[src/rtl/one_wire_pkg.sv]
// Shared definitions for the 1-Wire ROM code path: widths, CRC-8 polynomial,
// transmitter state encoding and the single-bit CRC-8 update.
package one_wire_pkg;

    localparam int UID_SERIAL_DATA_WIDTH = 56;
    localparam int CRC_WIDTH             = 8;
    localparam int ROM_CODE_WIDTH        = UID_SERIAL_DATA_WIDTH + CRC_WIDTH;
    localparam logic [CRC_WIDTH-1:0] CRC_POLY_REFL = 8'h8C;

    localparam int CNT_WIDTH = $clog2((UID_SERIAL_DATA_WIDTH > CRC_WIDTH) ?
                                      UID_SERIAL_DATA_WIDTH : CRC_WIDTH);

    typedef enum logic [1:0] {
        IDLE      = 2'd0,
        SEND_DATA = 2'd1,
        SEND_CRC  = 2'd2
    } ow_state_e;

    // Dallas/Maxim CRC-8, LSB-first: feedback is the outgoing CRC bit xor the data bit.
    function automatic logic [CRC_WIDTH-1:0] crc8_step(input logic [CRC_WIDTH-1:0] crc,
                                                       input logic data_bit);
        logic [CRC_WIDTH-1:0] shifted;
        shifted = crc >> 1;
        if (crc[0] ^ data_bit) begin
            crc8_step = shifted ^ CRC_POLY_REFL;
        end else begin
            crc8_step = shifted;
        end
    endfunction

endpackage

[src/rtl/one_wire_crc8_step.sv]
// Combinational one-bit CRC-8 update, shared by the ROM transmitter and the
// receive-side CRC checker.
module one_wire_crc8_step
    import one_wire_pkg::*;
(
    input  logic [CRC_WIDTH-1:0] crc,
    input  logic                 data_bit,
    output logic [CRC_WIDTH-1:0] crc_next
);

    assign crc_next = crc8_step(crc, data_bit);

endmodule

[src/rtl/one_wire_rom_tx.sv]
// 1-Wire responder ROM code serializer: 56 payload bits LSB-first followed by
// the on-the-fly CRC-8, one bit per valid/ready handshake.
module one_wire_rom_tx
    import one_wire_pkg::*;
(
    input  logic                  clk,
    input  logic                  rst_n,
    input  logic                  start_tx,
    input  logic                  abort,
    input  logic [7:0]            family_code,
    input  logic [47:0]           serial_num,
    input  logic                  tx_ready,
    output logic                  tx_bit,
    output logic                  tx_valid,
    output logic                  busy,
    output logic                  tx_done,
    output logic [CRC_WIDTH-1:0]  crc_out
);

    ow_state_e                        state_r, state_s;
    logic [UID_SERIAL_DATA_WIDTH-1:0] shift_r, shift_s;
    logic [CRC_WIDTH-1:0]             crc_r, crc_s;
    logic [CRC_WIDTH-1:0]             crc_tx_r, crc_tx_s;
    logic [CRC_WIDTH-1:0]             crc_step_s;
    logic [CNT_WIDTH-1:0]             cnt_r, cnt_s;
    logic                             active_r, active_s;
    logic                             bit_r, bit_s;
    logic                             done_r, done_s;
    logic                             handshake_s;

    one_wire_crc8_step u_crc8_step (
        .crc      (crc_r),
        .data_bit (shift_r[0]),
        .crc_next (crc_step_s)
    );

    assign handshake_s = active_r & tx_ready;

    // Next-state and datapath update; abort overrides every handshake and start request.
    always_comb begin
        state_s  = state_r;
        shift_s  = shift_r;
        crc_s    = crc_r;
        crc_tx_s = crc_tx_r;
        cnt_s    = cnt_r;
        done_s   = 1'b0;
        if (abort) begin
            state_s = IDLE;
        end else begin
            case (state_r)
                IDLE: begin
                    if (start_tx) begin
                        state_s = SEND_DATA;
                        shift_s = {serial_num, family_code};
                        crc_s   = {CRC_WIDTH{1'b0}};
                        cnt_s   = CNT_WIDTH'(UID_SERIAL_DATA_WIDTH - 1);
                    end else begin
                        state_s = IDLE;
                    end
                end
                SEND_DATA: begin
                    if (handshake_s) begin
                        crc_s   = crc_step_s;
                        shift_s = shift_r >> 1;
                        if (cnt_r == {CNT_WIDTH{1'b0}}) begin
                            // crc_r keeps the final value for crc_out; crc_tx is the copy shifted out
                            state_s  = SEND_CRC;
                            crc_tx_s = crc_step_s;
                            cnt_s    = CNT_WIDTH'(CRC_WIDTH - 1);
                        end else begin
                            cnt_s = cnt_r - CNT_WIDTH'(1);
                        end
                    end else begin
                        state_s = SEND_DATA;
                    end
                end
                SEND_CRC: begin
                    if (handshake_s) begin
                        crc_tx_s = crc_tx_r >> 1;
                        if (cnt_r == {CNT_WIDTH{1'b0}}) begin
                            state_s = IDLE;
                            done_s  = 1'b1;
                        end else begin
                            cnt_s = cnt_r - CNT_WIDTH'(1);
                        end
                    end else begin
                        state_s = SEND_CRC;
                    end
                end
                default: begin
                    state_s = IDLE;
                end
            endcase
        end
    end

    // Output bit and valid are precomputed from next state so all outputs come straight from flops.
    always_comb begin
        active_s = 1'b0;
        bit_s    = 1'b0;
        case (state_s)
            SEND_DATA: begin
                active_s = 1'b1;
                bit_s    = shift_s[0];
            end
            SEND_CRC: begin
                active_s = 1'b1;
                bit_s    = crc_tx_s[0];
            end
            default: begin
                active_s = 1'b0;
                bit_s    = 1'b0;
            end
        endcase
    end

    // State and datapath registers.
    always_ff @(posedge clk or negedge rst_n) begin
        if (!rst_n) begin
            state_r  <= IDLE;
            shift_r  <= {UID_SERIAL_DATA_WIDTH{1'b0}};
            crc_r    <= {CRC_WIDTH{1'b0}};
            crc_tx_r <= {CRC_WIDTH{1'b0}};
            cnt_r    <= {CNT_WIDTH{1'b0}};
            active_r <= 1'b0;
            bit_r    <= 1'b0;
            done_r   <= 1'b0;
        end else begin
            state_r  <= state_s;
            shift_r  <= shift_s;
            crc_r    <= crc_s;
            crc_tx_r <= crc_tx_s;
            cnt_r    <= cnt_s;
            active_r <= active_s;
            bit_r    <= bit_s;
            done_r   <= done_s;
        end
    end

    assign tx_bit   = bit_r;
    assign tx_valid = active_r;
    assign busy     = active_r;
    assign tx_done  = done_r;
    assign crc_out  = crc_r;

endmodule

[config.mk]
export PLATFORM = ihp-sg13g2
export DESIGN_NAME = one_wire_rom_tx
export DESIGN_NICKNAME = d
export VERILOG_FILES = /design/src/rtl/one_wire_pkg.sv /design/src/rtl/one_wire_crc8_step.sv /design/src/rtl/one_wire_rom_tx.sv
export SDC_FILE = /design/constraint.sdc
export NUM_CORES = 1
export LEC_CHECK = 0
export ABC_AREA = 0
export BUFFER_PORTS_ARGS = -buffer_cell sg13g2_buf_2
export CORE_ASPECT_RATIO = 1.5
export CORE_MARGIN = 20
export CORE_UTILIZATION = 56
export DETAILED_ROUTE_END_ITERATION = 8
export PLACE_DENSITY_LB_ADDON = 0.15
export SLEW_MARGIN = 20
export SYNTH_ARGS = -nofsm -noshare
export SYNTH_HDL_FRONTEND = slang
export SYNTH_SLANG_ARGS = --single-unit
[constraint.sdc]
create_clock -name clk -period 1.35 [get_ports clk]
set_input_delay 0.2025 -clock clk [delete_from_list [all_inputs] [get_ports clk]]
set_output_delay 0.2025 -clock clk [all_outputs]
set_load 0.01 [all_outputs]
Yosys cells after proc, flatten, opt, wreduce, memory -nomap -nowiden
Index checks and enable logic that the tools add are counted.
Widths: inputs -> output; s select.
{"block": "classes", "muxes": 32, "add_sub_neg": 1, "reduce_logical": 9, "eq_ne": 9, "n_bitwise": 4}
{"operator": "$mux 56", "n": 2}
{"operator": "$pmux 56 s2", "n": 1}
{"operator": "$mux 8", "n": 6}
{"operator": "$pmux 8 s2", "n": 2}
{"operator": "$mux 6", "n": 5}
{"operator": "$pmux 6 s3", "n": 1}
{"operator": "$mux 2", "n": 5}
{"operator": "$ne 2x2->1 const B", "n": 5}
{"operator": "$mux 1", "n": 8}
{"operator": "$logic_not 6->1", "n": 1}
{"operator": "$pmux 2 s3", "n": 1}
{"operator": "$reduce_and 6->1", "n": 1}
{"operator": "$sub 6x1->6 const B", "n": 1}
{"operator": "$reduce_and 5->1", "n": 1}
{"operator": "$eq 2x1->1 const B", "n": 2}
{"operator": "$eq 2x2->1 const B", "n": 2}
{"operator": "$reduce_and 4->1", "n": 1}
{"operator": "$reduce_bool 2->1", "n": 2}
{"operator": "$not 2->3", "n": 1}
{"operator": "$reduce_bool 3->1", "n": 1}
{"operator": "$logic_not 2->1", "n": 1}
{"operator": "$pmux 1 s2", "n": 1}
{"operator": "$reduce_or 2->1", "n": 1}
{"operator": "$and 1x1->1", "n": 1}
{"operator": "other kinds (2)", "n": 2}
{"block": "word_totals", "word_cells": 65, "out_inout_bits": 12, "in_bits": 61, "reg_bits": 83}

Longest topological paths before layout
Gate-level depths: netlist of run 1.
{"block": "logic_depth", "depth_word": 8, "ltp_mapped": 7, "ltp_nobuf": 6}

Hierarchy
Synthesis of run 1 repeated with hierarchy kept, for this count alone.
{"block": "hier_totals", "hier_cells": 403, "hier_area_um2": 7028.3}
{"module": "one_wire_rom_tx", "seq_area_each_um2": 4066.1, "n_inst": 1, "cells_per_inst": 394, "area_each_um2": 6943.1}
{"module": "one_wire_crc8_step", "seq_area_each_um2": 0.0, "n_inst": 1, "cells_per_inst": 9, "area_each_um2": 85.3}

Least setup slack after synthesis of run 1
Ideal clock, no wire load.
{"block": "synth_timing", "path_type": "register to register", "startpoint": "register cnt_r[0]", "endpoint": "register crc_tx_r[1]", "setup_ps": 128, "arrival_time_ps": 966, "slack_ps": 256, "stages_incl_launch_ff": 8, "required_time_ps": 1222, "synth_period_minus_slack_ps": 1094, "n_path_buf": 2, "path_cell_list": "dfrbpq_1 > or4_1 > buf_4 > nor3_2 > and2_1 > buf_8 > a22oi_1 > o21ai_1"}
{"block": "synth_via", "elab_chain_len": 3}
{"item": "start, declared", "line_no": "one_wire_rom_tx.sv:25", "source": "logic [CNT_WIDTH-1:0] cnt_r, cnt_s;"}
{"item": "start signal, assigned", "line_no": "one_wire_rom_tx.sv:124", "source": "cnt_r <= {CNT_WIDTH{1'b0}};"}
{"item": "start signal, assigned", "line_no": "one_wire_rom_tx.sv:133", "source": "cnt_r <= cnt_s;"}
{"item": "$logic_not 6->1", "line_no": "one_wire_rom_tx.sv:65", "source": "if (cnt_r == {CNT_WIDTH{1'b0}}) begin"}
{"item": "$ne 2x2->1 (no source line)"}
{"item": "$reduce_and 5->1 (no source line)"}
{"item": "end signal, assigned", "line_no": "one_wire_rom_tx.sv:123", "source": "crc_tx_r <= {CRC_WIDTH{1'b0}};"}
{"item": "end signal, assigned", "line_no": "one_wire_rom_tx.sv:132", "source": "crc_tx_r <= crc_tx_s;"}
{"item": "end, declared", "line_no": "one_wire_rom_tx.sv:23", "source": "logic [CRC_WIDTH-1:0] crc_tx_r, crc_tx_s;"}
Every way passes these cells.
A chain may end at the register's enable or synchronous reset.

Worst setup path after layout of run 1
{"block": "layout_timing", "startpoint": "register cnt_r[0]", "endpoint": "register crc_tx_r[6]"}
Same word-level chain as after synthesis.

==> reports/summary.txt, run 1 <==
Cell variety after synth -> 30
placed instance count -> 500
most frequent cells in the layout -> dfrbpq_1 (83), buf_2 (82), a22oi_1 (66), a21oi_1 (62), nor2_1 (61)
DRC -> 0
max_slew headroom -> 89.1%
initial antenna violation count -> 0
Slew Viols, Final -> 0
Mapped Area -> 6940 um^2
fmax -> 0.794 GHz
initial DRC count -> 218
die height -> 176 um
final HPWL from detailed placement -> 10500 um
clock sink count -> 83
Post-CTS Setup Inserts -> 0
diode count -> 0
Cell Rows -> 35
register area -> 4070 um^2
antenna viol nets, final -> 0
Post-Route WL -> 13600 um
pwr/cell area -> 748 nW/um^2
failing checks -> fanout limit
CTS tree -> built
area delta synth->final -> 20.8%
Initial Util -> 58.1%
Port Buf Inserts -> 72
Multi-input gate area -> 2530 um^2
die footprint -> 23100 um^2
Taps Inserted -> 0
largest net degree at the start of global routing -> 17
Mean Syn Cell Area -> 17.5 um^2
Fin. Hold Viols -> 0
Hold Path Class -> in2reg
Core Area -> 11900 um^2
WL per Instance -> 25.7 um
CP max FO -> 7
first-pass GRT wire length -> 21400 um
post-synthesis sequential area ratio -> 58.6%
H-tree levels -> 4
setup TNS -> 0 ps
share of cells above drive strength 1 -> 21.5%
Via density -> 6.31
synthesized net count -> 458
Syn Inst Count -> 397
Setup Viol. Count Final -> 0
arrival time at the worst endpoint -> 1460 ps
Max clock buf depth -> 2
CTS buffer count -> 17
Seq cells post-synth -> 83
top cell type's share of synthesized area -> 58.6%
max-fanout violation count -> 1
leading cell type in the layout, fill and taps excluded -> dfrbpq_1
Clock Skews -> 4.04 ps
Layout Nets -> 580
non-filler instance count after layout -> 530
RSZ-0062 raised after global routing -> no
max_cap viols -> 0
largest area contributor in the netlist -> dfrbpq_1
Synth Warn # -> 1
io pins -> 73
Crit. End Element -> register
Clock Tree Root -> buf_4
Die Width -> 131 um
# fillers -> 590
GR Overflow Total -> 0
ranking of synthesized cells by area -> dfrbpq_1 (59%), a22oi_1 (10%), a21oi_1 (8.1%)
minimum clock period -> 1260 ps
vias in the first global route -> 3343
clk slew on worst S/H paths -> 40 ps
Req. time, crit path -> 1550 ps
Post-CTS Hold Buffers -> 0
Max VDD drop -> 7.15 mV
Final Wtd Congestion -> 0.538
routed via count -> 3346
worst slew pin tran -> 272 ps
Final Cycle Share -> 93.3%
run status -> finished, violations left
startpoint types -> register
Pre-Repair DR Iteration Count -> 4
GRT Total Usage -> 8.29%
CTS-repair resized insts -> 0
critical path type -> reg2reg
worst skew pair latency -> 330 ps
leakage power -> 270 nW
==> report_power, final <==
group          switching [mW]  internal, mW
Clock                   0.650         0.921
Combinational           0.356         0.299
Sequential              0.176          3.87
==> metal layers <==
metal	routed length, um	up-vias	track usage, %
Metal1	-	1746	-
Metal2	8200	1542	24.3
Metal3	5110	58	10.7
Metal4	298	0	0.103
Metal5	0	-	0
==> final timing paths <==
path                               end  slack, ps  cells past startpoint      startpoint
max                        crc_tx_r[6]         90                      5        cnt_r[0]
min                        shift_r[55]         50                      3  serial_num[47]
max reg2reg                crc_tx_r[6]         90                      5        cnt_r[0]
min reg2reg                crc_tx_r[2]        290                      2     crc_tx_r[2]
max in group asynchronous  shift_r[14]        780                      3           rst_n
min in group asynchronous  shift_r[31]        110                      1           rst_n
==> cells by family after synthesis <==
logic type	after synthesis	synth area share, %
AND/OR/NAND/NOR	111	13.7
flip-flops	83	58.6
buffers and inverters	47	4.92
AO/OA/AOI/OAI	153	22.1
XOR/XNOR	3	0.628
==> registers in the layout, indices dropped and copies added (netlist names) <==
| signal | cells |
|---|---|
| crc_out | 8 |
| busy | 1 |
| state_r | 2 |
| crc_tx_r | 8 |
| shift_r | 56 |
| tx_bit | 1 |
| tx_done | 1 |
| cnt_r | 6 |
==> metrics by stage <==
stage	hold slack (ps)	util (%)	setup slack [ps]	area [um^2]	total power, mW
floorplan	261	-	256	6940	4.40
global placement	275	66.3	143	7920	4.68
detailed placement	278	66.3	126	7920	4.72
CTS	45.4	70.2	101	8380	6.30
global route	31.9	70.2	2.54	8380	6.52
finish	51.4	70.2	90.9	8380	6.27
==> critical path: stages (launching register included) <==
cell      delay [ps]
dfrbpq_1         220
or4_1            320
nor3_2           190
and2_1           210
a22oi_1          110
o21ai_1           90
==> cell usage after synthesis <==
library cell and count:
nor3_2 3, a21oi_1 62, and3_1 2, nor4_2 2, nand3_1 4, nand2_1 16, nor2_1 61, nand4_1 3
nand2b_1 3, nand2b_2 1, a21o_1 3, dfrbpq_1 83, or4_1 1, nor2b_1 2, buf_1 24, nor3_1 1
or3_1 1, and4_1 1, and2_1 5, inv_1 17, or2_1 3, buf_2 4, a22oi_1 66, buf_4 1
xnor2_1 2, nor2_2 2, buf_8 1, o21ai_1 19, xor2_1 1, a221oi_1 3
==> cell type report <==
class / instances / share of cell area [%]
timing repair buffer: 133 / 14.7
clock inverter: 13 / 0.845
multi-input combinational: 267 / 30.2
clock buffer: 17 / 4.68
sequential: 83 / 48.5
inverter: 17 / 1.10
(Power assumes the default switching activity.)
==> run 2, diff against run 1 <==
--- a/config.mk
+++ b/config.mk
@@ -9,7 +9,7 @@
 export BUFFER_PORTS_ARGS = -buffer_cell sg13g2_buf_2
 export CORE_ASPECT_RATIO = 1.5
 export CORE_MARGIN = 20
-export CORE_UTILIZATION = 56
+export CORE_UTILIZATION = 45
 export DETAILED_ROUTE_END_ITERATION = 8
 export PLACE_DENSITY_LB_ADDON = 0.15
 export SLEW_MARGIN = 20
==> run 2 against run 1 <==
  * The run still ends with fanout limit unresolved
  * Cell area is 4.9% higher
  * Clock-buffer cell count is the same
  * Cell count rose by 1.5%
  * Register-to-register slack about the same
  * Sequential power is essentially flat
  * Sequential share of layout area fell by 2.3 points
  * Combinational power fell by 0.9%
  * Wire length grew 0.46%
  * Maximum frequency fell by 0.63%
  * First-iteration DRC count fell by 0.92%
  * Clock skew rose by 4.4 ps
  * Die area increased by 18%
  * Largest power group unchanged
==> reports/summary.txt, run 2 (synthesis gave the netlist of run 1 again) <==
GR Overflow Total -> 0 (unchanged)
RSZ-0062 raised after global routing -> no
Placed Area -> 7970 um^2 (+0.71%)
r2r worst-path depth -> 6 (+1)
Req. time, crit path -> 1510 ps (-40 ps)
Final Wtd Congestion -> 0.530 (-1.5%)
routed via count -> 3318 (-0.84%)
Max clock buf depth -> 2 (unchanged)
minimum clock period -> 1270 ps (+7.96 ps)
Metal2 GRT Util -> 19.9% (-4.4 points)
fmax -> 0.789 GHz (-0.63%)
reg-to-reg startpoint -> cnt_r[1]
initial antenna violation count -> 0 (unchanged)
critical path type -> reg2reg
max-fanout violation count -> 1 (unchanged)
failing checks -> fanout limit
arrival time at the worst endpoint -> 1430 ps (-30 ps)
Clock Tree Root -> buf_8
Crit. End Element -> register
clk slew on worst S/H paths -> 30 ps (about the same)
Core Area -> 14900 um^2 (+24%)
GRT busiest layer -> Metal2
Pre-Repair DR Iteration Count -> 4 (unchanged)
die footprint -> 27200 um^2 (+18%)
CTS tree -> built
Cell Rows -> 39 (+11%)
most frequent cells in the layout -> dfrbpq_1 (83), buf_2 (82), a22oi_1 (66), a21oi_1 (62), nor2_1 (61)
leading cell type in the layout, fill and taps excluded -> dfrbpq_1
max_cap viols -> 0 (unchanged)
Post-Route WL -> 13700 um (+0.46%)
GRT Total Usage -> 7.27% (-1.0 points)
Hold Path Depth -> 3 (unchanged)
Layout Nets -> 588 (+1.4%)
cell area after layout -> 8790 um^2 (+4.9%)
DRC -> 0 (unchanged)
Clock Skews -> 8.40 ps (+4.36 ps)
Hold Path Class -> in2reg
initial DRC count -> 216 (-0.92%)
CTS buffer count -> 17 (unchanged)
GR Layer Usage Metal3 -> 10.3% (-0.42 points)
Fin. Hold Viols -> 0 (unchanged)
Port Buf Inserts -> 72 (unchanged)
largest register by flop count -> shift_r
flop2flop setup slack -> 80 ps (about the same)
Taps Inserted -> 0 (unchanged)
Post-CTS Hold Buffers -> 0 (unchanged)
antenna viol nets, final -> 0 (unchanged)
Post-CTS Setup Inserts -> 0 (unchanged)
Slew Viols, Final -> 0 (unchanged)
max reg flops -> 56 (unchanged)
final HPWL from detailed placement -> 10700 um (+2.0%)
H-tree levels -> 4 (unchanged)
pwr/cell area -> 828 nW/um^2 (+11%)
worst slew pin tran -> 290 ps (+18.1 ps)
Max VDD drop -> 11.5 mV (+60%)
Die Width -> 141 um (+8.0%)
diode count -> 0 (unchanged)
reg-to-reg endpoint -> cnt_r[2]
Setup Viol. Count Final -> 0 (unchanged)
CP max FO -> 6 (-1)
Final Cycle Share -> 93.9% (+0.59 points)
CTS-repair resized insts -> 0 (unchanged)
leakage power -> 433 nW (+60%)
die height -> 192 um (+8.9%)
Via density -> 6.17 (-2.3%)
share of cells above drive strength 1 -> 21.4% (-0.13 points)
io pins -> 73 (unchanged)
WL per Instance -> 25.4 um (-1.0%)
Metal4 usage -> 0.104% (+0.00019 points)
Initial Util -> 46.7% (-11 points)
vias in the first global route -> 3422 (+2.4%)
worst hold start -> serial_num[47]
area delta synth->final -> 26.8%
startpoint types -> register
max_slew headroom -> 88.4% (-0.72 points)
first-pass GRT wire length -> 21900 um (+1.9%)
largest net degree at the start of global routing -> 17 (unchanged)
clock sink count -> 83 (unchanged)
setup TNS -> 0 ps (unchanged)
Worst Hold End -> shift_r[55]
run status -> finished, violations left
worst skew pair latency -> 300 ps (-30 ps)
## run 2: worst max-delay path by stage
| stage | start | end | slack, ps | cells past startpoint |
|---|---|---|---|---|
| after global placement | abort | shift_r[25] | 110 | 8 |
| after detailed placement | abort | shift_r[44] | 80 | 8 |
| after global routing | busy | shift_r[43] | 2 | 7 |
| after CTS | cnt_r[1] | cnt_r[2] | 100 | 6 |
| after floorplan | cnt_r[0] | crc_tx_r[1] | 260 | 7 |
| final | cnt_r[1] | cnt_r[2] | 80 | 6 |
## run 2: power by group
group | switching [mW] | total, mW | internal [mW]
combinational | 0.350 | 0.649 | 0.299
sequential | 0.168 | 4.04 | 3.87
clock | 0.793 | 2.59 | 1.80
## run 2: layout make-up
class,instances,area (um^2)
Sequential cell,83,4070
Multi-Input combinational cell,267,2530
Fill cell,809,6070
Clock inverter,13,70.8
Inverter,17,92.5
Clock buffer,17,749
Timing Repair Buffer,141,1280
## run 2: critical path, stage by stage (launching register included)
cell	delay, ps
dfrbpq_1	190
or4_1	310
buf_1	110
or3_1	140
a21o_1	170
and4_1	120
a221oi_1	80
## run 2: stage by stage
stage	setup slack (ps)	total power, mW	utilization [%]	hold WS, ps	instances
4_1_cts	98.8	7.33	59.2	67.0	538
2_1_floorplan	256	4.40	-	261	397
3_3_place_gp	110	4.68	53.7	276	508
6_report	82.9	7.28	59.2	81.8	538
3_5_place_dp	77.7	4.71	53.7	278	508
5_1_grt	1.72	7.55	59.2	81.3	538
## run 2: layer usage
layer   wire [um]  vias to the layer above
Metal1          -                     1775
Metal2       7820                     1483
Metal3       5530                       60
Metal4        323                        0
Metal5          0                        -
